==> src/rtl/booth_multiplier.sv <==
// booth_multiplier: sequential radix-4 Booth signed multiplier with start/ready handshake
module booth_multiplier #(
    parameter int WIDTH = 4
) (
    input  logic                 clock,
    input  logic                 reset,
    input  logic                 start,
    input  logic [WIDTH-1:0]     A,
    input  logic [WIDTH-1:0]     B,
    output logic [2*WIDTH-1:0]   P,
    output logic                 ready
);
    localparam int CW = $clog2(WIDTH/2 + 1);
    typedef enum logic [1:0] {IDLE, CALC, DONE} state_t;
    state_t              state_q;
    logic [2*WIDTH-1:0]  m_q, acc_q, acc_d, p_q, m2, pp;
    logic [WIDTH:0]      b_q;
    logic [CW-1:0]       cnt_q;
    logic                ready_q;
    // Booth recoding of the low triplet of the shifting multiplier selects the partial product
    always_comb begin
        m2    = {m_q[2*WIDTH-2:0], 1'b0};
        pp    = (b_q[2:0] == 3'b001 || b_q[2:0] == 3'b010) ? m_q :
                (b_q[2:0] == 3'b011) ? m2 :
                (b_q[2:0] == 3'b100) ? -m2 :
                (b_q[2:0] == 3'b101 || b_q[2:0] == 3'b110) ? -m_q : '0;
        acc_d = acc_q + pp;
    end
    // Control FSM; the multiplicand shifts left and the multiplier right by two each iteration
    always_ff @(posedge clock or posedge reset) begin
        if (reset) begin
            state_q <= IDLE;
            m_q     <= '0;
            b_q     <= '0;
            acc_q   <= '0;
            cnt_q   <= '0;
            p_q     <= '0;
            ready_q <= 1'b0;
        end else begin
            case (state_q)
                IDLE: begin
                    ready_q <= 1'b0;
                    if (start) begin
                        m_q     <= {{WIDTH{A[WIDTH-1]}}, A};
                        b_q     <= {B, 1'b0};
                        acc_q   <= '0;
                        cnt_q   <= '0;
                        state_q <= CALC;
                    end
                end
                CALC: begin
                    if (cnt_q == CW'(WIDTH/2)) begin
                        p_q     <= acc_q;
                        ready_q <= 1'b1;
                        state_q <= DONE;
                    end else begin
                        acc_q <= acc_d;
                        m_q   <= {m_q[2*WIDTH-3:0], 2'b00};
                        b_q   <= {{2{b_q[WIDTH]}}, b_q[WIDTH:2]};
                        cnt_q <= cnt_q + 1'b1;
                    end
                end
                DONE: begin
                    if (!start) begin
                        ready_q <= 1'b0;
                        state_q <= IDLE;
                    end
                end
                default: state_q <= IDLE;
            endcase
        end
    end
    assign P     = p_q;
    assign ready = ready_q;
endmodule

==> config.mk <==
export PLATFORM = ihp-sg13g2
export DESIGN_NAME = booth_multiplier
export DESIGN_NICKNAME = d
export VERILOG_FILES = /design/src/rtl/booth_multiplier.sv
export SDC_FILE = /design/constraint.sdc
export NUM_CORES = 1
export LEC_CHECK = 0
export ABC_AREA = 1
export BUFFER_PORTS_ARGS = -buffer_cell sg13g2_buf_2
export CELL_PAD_IN_SITES_DETAIL_PLACEMENT = 1
export CELL_PAD_IN_SITES_GLOBAL_PLACEMENT = 1
export CORE_UTILIZATION = 45
export CTS_BUF_LIST = sg13g2_buf_4 sg13g2_buf_8 sg13g2_buf_16
export DETAILED_ROUTE_END_ITERATION = 10
export HOLD_SLACK_MARGIN = 0.15
export PLACE_DENSITY_LB_ADDON = 0.1
export SLEW_MARGIN = 0
export SYNTH_ARGS = -nofsm -noshare
export SYNTH_HDL_FRONTEND = slang
export SYNTH_SLANG_ARGS = --single-unit
==> constraint.sdc <==
create_clock -name clock -period 3.26 [get_ports clock]
set_input_delay 0.489 -clock clock [delete_from_list [all_inputs] [get_ports clock]]
set_output_delay 0.489 -clock clock [all_outputs]
set_load 0.1 [all_outputs]
=== After elaboration in Yosys (flattened, before gate mapping) ===
Index checks and enable logic that the tools add are counted.

* Add/sub/neg operators: 4
* Equality and inequality tests: 13
* Mux-type cells: 23
* Bitwise gates (word level): 1
* Reduce and logical (&&, ||, !) cells: 10

{| class="wikitable"
|+ Operators with widths
! operator !! number
|-
| two-way mux 8 bit || 8
|-
| one-hot mux 8 bit (2 select lines) || 2
|-
| negator 8 bit || 2
|-
| AND reduction 3 bit || 4
|-
| two-way mux 2 bit || 5
|-
| one-hot mux 5 bit (2 select lines) || 1
|-
| == test 3 bit (second input constant) || 3
|-
| adder 8 bit || 1
|-
| inequality test 2 bit (second input constant) || 4
|-
| == test 3 x 2 -> 1 bit (second input constant) || 2
|-
| one-hot mux 2 bit (3 select lines) || 1
|-
| two-way mux 5 bit || 1
|-
| == test 2 bit (second input constant) || 2
|-
| two-way mux 4 bit || 1
|-
| one-hot mux 2 bit (2 select lines) || 1
|-
| == test 3 x 1 -> 1 bit (second input constant) || 1
|-
| one-hot mux 1 bit (3 select lines) || 1
|-
| nonzero test 3 bit || 1
|-
| adder 2 x 1 -> 2 bit (second input constant) || 1
|-
| == test 2 x 1 -> 1 bit (second input constant) || 1
|-
| logical NOT 2 bit || 1
|-
| logical OR 1 bit || 2
|-
| two-way mux 1 bit || 2
|-
| AND reduction 2 bit || 1
|-
| 2 further kinds || 2
|}

* Register bits: 34
* Input port bits: 11
* Output and inout bits: 9

=== Logic depth before layout (Yosys ltp) ===
Gate-level depths: netlist (run 1).

* Depth in word-level cells: 9
* Mapped depth: 20
* Gate-level depth less buffers: 20

=== Least setup slack after synthesis (run 1) ===
OpenSTA, ideal clock, no wires.

* Path type: reg2reg
* Start: reg b_q[1]
* End: reg acc_q[7]
* Arrival: 1.296 ns
* Data required time: 3.141 ns
* Path slack: 1.845 ns
* Cell stages (with the launch flop): 21
* Path buffers: 0
* Clock period less this slack: 1.415 ns
* Path through: dfrbpq_1 > inv_4 > nand2_2 > nand2_2 > nor2_2 > nand2_2 > nand3_1 > xnor2_1 > nand2_2 > nand2_2 > nand2_2 > nand2_2 > nand2_2 > nand2_2 > nand2_2 > nand2_2 > nand2_2 > nand2_2 > nand2_2 > nand3_1 > nand2_1

* Longest elaborated chain between the ends: 9
* Elaborated cells between the ends (all ways): 15

{| class="wikitable"
|+ RTL lines
! item !! RTL line !! text
|-
| start: declaration || 17 || <nowiki>logic [WIDTH:0] b_q;</nowiki>
|-
| start signal: assignment || 45 || <nowiki>b_q <= {B, 1'b0};</nowiki>
|-
| start signal: assignment || 59 || <nowiki>b_q <= {{2{b_q[WIDTH]}}, b_q[WIDTH:2]};</nowiki>
|-
| == test 3 bit || 26 || <nowiki>(b_q[2:0] == 3'b101 || b_q[2:0] == 3'b110) ? -m_q : '0;</nowiki>
|-
| logical OR 1 bit || 26 ||
|-
| two-way mux 8 bit || 26 ||
|-
| two-way mux 8 bit || 25 || <nowiki>(b_q[2:0] == 3'b100) ? -m2 :</nowiki>
|-
| two-way mux 8 bit || 24 || <nowiki>(b_q[2:0] == 3'b011) ? m2 :</nowiki>
|-
| two-way mux 8 bit (*) || 23 || <nowiki>pp = (b_q[2:0] == 3'b001 || b_q[2:0] == 3'b010) ? m_q :</nowiki>
|-
| adder 8 bit (*) || 27 || <nowiki>acc_d = acc_q + pp;</nowiki>
|-
| two-way mux 8 bit (*) || 52 || <nowiki>if (cnt_q == CW'(WIDTH/2)) begin</nowiki>
|-
| one-hot mux 8 bit (2 select lines) (*) || 40 || <nowiki>case (state_q)</nowiki>
|-
| end signal: assignment || 35 || <nowiki>acc_q <= '0;</nowiki>
|-
| end signal: assignment || 46 || <nowiki>acc_q <= '0;</nowiki>
|-
| end signal: assignment || 57 || <nowiki>acc_q <= acc_d;</nowiki>
|-
| end: declaration || 16 || <nowiki>logic [2*WIDTH-1:0] m_q, acc_q, acc_d, p_q, m2, pp;</nowiki>
|}

Every way passes the cells marked *; elsewhere a longest branch is shown, timed or not. The select of a mux whose other input is x is not followed.
A chain may end at the register's enable or synchronous reset.

=== Worst setup path in the final report (run 1) ===
Same ends and word-level chain as after synthesis.

==> results.ini, run 1 <==
[yosys]
yosysUniqueCellTypes=25
netlist_top_cells_count=nand2_1, dfrbpq_1, o21ai_1
syn_nets=247
ys_warn_count=1
synth_top_cell_area_share=0.4827
netlist_instances=236
synthFlopType=dfrbpq_1
synth.area.top_cells=dfrbpq_1, nand2_1, o21ai_1
ys_ff_latch=34
yosysMostFrequentCell=nand2_1
synth_area_leader_cell=dfrbpq_1
avgSynthCellArea_um2=14.62
ys_seq_area_frac=0.4827
syn-cell-area_um2=3451

[clock_tree]
cts_setup_buffers=0
cts.sinks=34
ctsResizeCount=0
cts_hold_buf=0
path_clk_slew_ns=0.04
clock_path_buffers=2
cts-root-buf=buf_4
cts_tree=done
htreeDepth=3
cts_buffers=9
clkLatencyLatePin_ns=0.23

[global_route]
grt_start_max_net_pins=9
first_global_vias=1705
grt_pass1_wl_um=10130
overflow=0
grt_use_total=0.05986
antenna_found_initial=0

[hold_path]
hold_path_depth=2
hold_path_class=reg -> reg

[detailed_routing]
drc=0
highest_layer=Metal4
wl_metal4_um=32
vias_per_cell=5.675
wl_um=6003
wl_metal3_um=2580
wirelength_metal2_um=3390
vias=1572
drt_iter0_drc=56
wl_per_cell_um=21.67
drtPass1Iterations=4
ant_nets=0

[pwr]
p_seq_frac=0.447
power_density_nw_per_um2=552.2
p_switching_uw=842.8
intPower_uw=1268
switching_share=0.3993
leakage_uw=0.2030
p_clk_frac=0.100
pwr-share-comb=0.452
ir_drop_v=0.003726

[place]
routabilityCongestion=0.4877
numPortBuffers=19
dpl_cell_area_um2=3660
dp_hpwl_um=4659
dp.cells=262

[worst_setup_path]
crit_type=reg -> reg
r2r_cells=20
worst-endpoint-required_ns=3.38
crit_path_end_kind=register
start_kind=register
worstPathMaxFanout=6
crit_arrival_ns=1.76

[finish]
drive_gt1_frac=0.1913
nFillCells=518
diodes=0
fin_area_um2=3823
finalNonFillerCells=277
num-nets-final=284
regArea_um2=1666
area_growth_pct=10.78
multi_input_area_um2=1582

[job]
maxCapViolations=0

[die]
rows=22
taps=0
die_area_um2=15020
die_h_um=122.6
ios=20
die_width_um=122.6
initial_core_util=0.4776
core_area_um2=7225

[sta]
period_minus_slack_ns=1.642
worst_pin_slew_ns=0.2553
fmax_ghz=0.6091
fanout_violations=0
tns_ns=0
max_slew_margin=0.8982
fin_skew_ns=0.004947
fin_crit_sh=0.5036
timing.final.max_slew_violations=0
rsz0062_at_grt=no
final-setup-viol-count=0
finalHoldViolations=0

[status]
status=finished, final reports clean

worst max-delay path, stage by stage (launching register included):
cell	delay, ns
dfrbpq_1	0.25
inv_4	0.04
nand2_2	0.04
nand2_2	0.09
nor2_2	0.15
nand2_2	0.06
nand3_1	0.07
xnor2_1	0.14
nand2_2	0.09
nand2_2	0.05
nand2_2	0.06
nand2_2	0.05
nand2_2	0.06
nand2_2	0.05
nand2_2	0.05
nand2_2	0.04
nand2_2	0.06
nand2_2	0.04
nand2_2	0.04
nand3_1	0.04
nand2_1	0.05
metal layers:
layer | global-route usage | vias to the layer above
Metal1 | - | 871
Metal2 | 0.1523 | 695
Metal3 | 0.09431 | 6
Metal4 | 0 | 0
Metal5 | 0 | -
power by group through the flow:
stage,sequential (µW),combinational (µW),clock [µW]
2_1_floorplan,1080,630,0
3_3_place_gp,949,942,0
3_5_place_dp,952,963,0
4_1_cts,947,965,218
5_1_grt,966,1070,237
6_report,944,955,212
flip-flops by register name (all words and copies together), names as in the netlist:
signal	cells
cnt_q	2
acc_q	8
P	8
state_q	2
ready	1
b_q	5
m_q	8
kinds of logic after synthesis:
kind of cell / share of synthesized area
flip-flops: 0.4827
multiplexers: 0.005258
buffers and inverters: 0.05889
AND/OR/NAND/NOR: 0.2934
AO/OA/AOI/OAI: 0.1093
XOR/XNOR: 0.05048
path summary, 6_finish.rpt:
| kind | end | startpoint | slack, ns |
|---|---|---|---|
| setup / recovery | acc_q[7]$_DFFE_PP0P_ | b_q[1]$_DFFE_PP0P_ | 1.62 |
| hold / removal | P[7]$_DFFE_PP0P_ | P[7]$_DFFE_PP0P_ | 0.29 |
| setup reg to reg | acc_q[7]$_DFFE_PP0P_ | b_q[1]$_DFFE_PP0P_ | 1.62 |
| hold reg to reg | P[7]$_DFFE_PP0P_ | P[7]$_DFFE_PP0P_ | 0.29 |
| max in group asynchronous | acc_q[3]$_DFFE_PP0P_ | reset | 2.07 |
| min in group asynchronous | cnt_q[1]$_DFFE_PP0P_ | reset | 0.51 |
through the flow:
step                power (µW)  setup slack (ns)  utilization  hold slack, ns
detailed placement        1915             1.508       0.5065          0.2816
global route              2277             1.405       0.5291          0.3063
global placement          1891             1.517       0.5065          0.2773
floorplan                 1706             1.845            -          0.2710
finish                    2111             1.618       0.5291          0.2908
CTS                       2130             1.598       0.5291          0.2947
cell usage in the layout (no fill, tap or decap):
cell / count
nand2_1: 55
dfrbpq_1: 34
o21ai_1: 29
inv_1: 28
buf_2: 19
nand2_2: 17
nand3_1: 16
nor2_1: 11
buf_1: 11
xnor2_1: 10
buf_4: 9
a21oi_1: 5
a22oi_1: 5
nand2b_1: 4
inv_4: 3
nand4_1: 3
nor2_2: 3
and2_1: 3
nor2b_1: 2
nor3_1: 2
xor2_1: 2
nand3b_1: 2
nor2b_2: 1
a221oi_1: 1
mux2_1: 1
inv_2: 1
cell type report:
type,instances,area share
multi-input cells,172,0.4139
repair buffers,30,0.06597
clock inverters,6,0.008543
clock buffers,9,0.03417
inverters,26,0.04177
flip-flops and latches,34,0.4357
Note: power is estimated with default switching activity, not from simulation.
==> run 2: changes to the inputs <==
Clock period 3.26 ns to 1.7 ns, I/O delays scaled along.
==> results.ini, run 2 (synthesis results as in run 1) <==
[status]
status=finished, final reports clean

[worst_setup_path]
crit_path_end_kind=register
crit_top_cell=nand2_2
r2r_cells=20
path_cells=inv_4 -> nand2_2 -> nand2_2 -> nor2_2 -> nand2_2 -> nand3_1 -> xnor2_1 -> nand2_2 -> nand2_2 -> nand2_2 -> nand2_2 -> nand2_2 -> nand2_2 -> nand2_2 -> nand2_2 -> nand2_2 -> nand2_2 -> nand2_2 -> nand3_1 -> nand2_1
timing.rr.start=b_q[0]$_DFFE_PP0P_
worst_path_max_delay_cell=dfrbpq_2
r2r_slack_ns=0.14
worst-endpoint-required_ns=1.82
slowest_delay_ns=0.22
r2r-end=acc_q[7]$_DFFE_PP0P_
start_kind=register
crit_type=reg -> reg
crit_arrival_ns=1.67
worstPathMaxFanout=5

[finish]
most-common-layout-cells=nand2_1, buf_1, dfrbpq_1, o21ai_1, inv_1
regArea_um2=1675
layout_commonest_cell=nand2_1
area_growth_pct=16.46
drive_gt1_frac=0.2100
num-nets-final=307
diodes=0
finalNonFillerCells=300
nFillCells=529
multi_input_area_um2=1600

[place]
routabilityCongestion=0.4903
dp_hpwl_um=4877
dp.cells=270
numPortBuffers=19

[die]
die_area_um2=15020
core_area_um2=7225
taps=0
initial_core_util=0.4776
rows=22
die_width_um=122.6
ios=20
die_h_um=122.6

[clock_tree]
cts_buffers=9
path_clk_slew_ns=0.05
cts.sinks=34
cts_tree=done
htreeDepth=3
cts-root-buf=buf_4
clkLatencyLatePin_ns=0.23
clock_path_buffers=2

[sta]
timing.final.max_slew_violations=0
fin_crit_sh=0.9171
finalHoldViolations=0
final-setup-viol-count=0
fmax_ghz=0.6414
fanout_violations=0
worst_pin_slew_ns=0.2227
period_minus_slack_ns=1.559
max_slew_margin=0.9112
fin_skew_ns=0.008204

[global_route]
antenna_found_initial=0
grt_use_total=0.06105
grt_start_max_net_pins=9
overflow=0
first_global_vias=1763
grt_pass1_wl_um=10590

[pwr]
power_density_nw_per_um2=1048
leakage_uw=0.1873
ir_drop_v=0.008736
p_total_uw=4213

[detailed_routing]
drtPass1Iterations=4
vias=1672
wl_per_cell_um=21.38
vias_per_cell=5.573
ant_nets=0
drc=0
drt_iter0_drc=71
wl_um=6413

[hold_path]
hold_path_class=in -> reg
hold_end=m_q[1]$_DFFE_PP0P_
min_from=A[1]
hold_path_depth=3

[job]
maxCapViolations=0

## run 2: changes by cell type in the layout (fill, tap and decap cells not counted), sizes merged
cell,change
buf,+23
## run 2: area by class of cell
type / count / share of cell area
Sequential cell: 34 / 0.4167
Multi-Input combinational cell: 172 / 0.3982
Timing Repair Buffer: 53 / 0.1047
Inverter: 26 / 0.03973
Clock buffer: 9 / 0.03251
Clock inverter: 6 / 0.008126
## run 2: worst max-delay path by stage
stage	startpoint	to	slack, ns
2_1_floorplan	b_q[1]$_DFFE_PP0P_	acc_q[7]$_DFFE_PP0P_	0.28
3_3_place_gp	b_q[2]$_DFFE_PP0P_	acc_q[7]$_DFFE_PP0P_	0.06
3_5_place_dp	b_q[2]$_DFFE_PP0P_	acc_q[7]$_DFFE_PP0P_	0.05
4_1_cts	b_q[2]$_DFFE_PP0P_	acc_q[7]$_DFFE_PP0P_	0.04
5_1_grt	b_q[0]$_DFFE_PP0P_	acc_q[7]$_DFFE_PP0P_	-0.02
6_report	b_q[0]$_DFFE_PP0P_	acc_q[7]$_DFFE_PP0P_	0.14
## run 2: worst max-delay path, delay by kind of cell, from the launching register on
| family | cells | cell delay [ns] |
|---|---|---|
| AND/OR/NAND/NOR | 18 | 1.06 |
| buffers and inverters | 1 | 0.04 |
| flip-flops | 1 | 0.22 |
| XOR/XNOR | 1 | 0.13 |
## run 2: timing repair
item,in CTS,in global routing
setup buffers,0,15
gates resized for setup,0,9
setup endpoints to repair,0,3
hold buffers,0,0
## run 2: where the power goes
group / switching, µW / internal, µW
sequential: 176 / 1630
clock: 202 / 204
combinational: 1300 / 706
total: 1680 / 2540
## run 2: layer usage
layer / track usage / up-vias / routed length (µm)
Metal1: - / 918 / -
Metal2: 0.1612 / 725 / 3622
Metal3: 0.09177 / 29 / 2576
Metal4: 0 / 0 / 214
Metal5: 0 / - / 0
## run 2: metrics by stage
| stage | instance area (µm²) | hold slack (ns) | setup WS [ns] | utilization | TNS (ns) |
|---|---|---|---|---|---|
| floorplan | 3451 | 0.2710 | 0.2848 | - | 0 |
| global placement | 3720 | 0.2771 | 0.05937 | 0.5148 | 0 |
| detailed placement | 3720 | 0.2813 | 0.05088 | 0.5148 | 0 |
| CTS | 3883 | 0.1965 | 0.04071 | 0.5374 | 0 |
| global route | 4019 | 0.1903 | -0.02239 | 0.5563 | -0.02239 |
| finish | 4019 | 0.2057 | 0.1410 | 0.5563 | 0 |
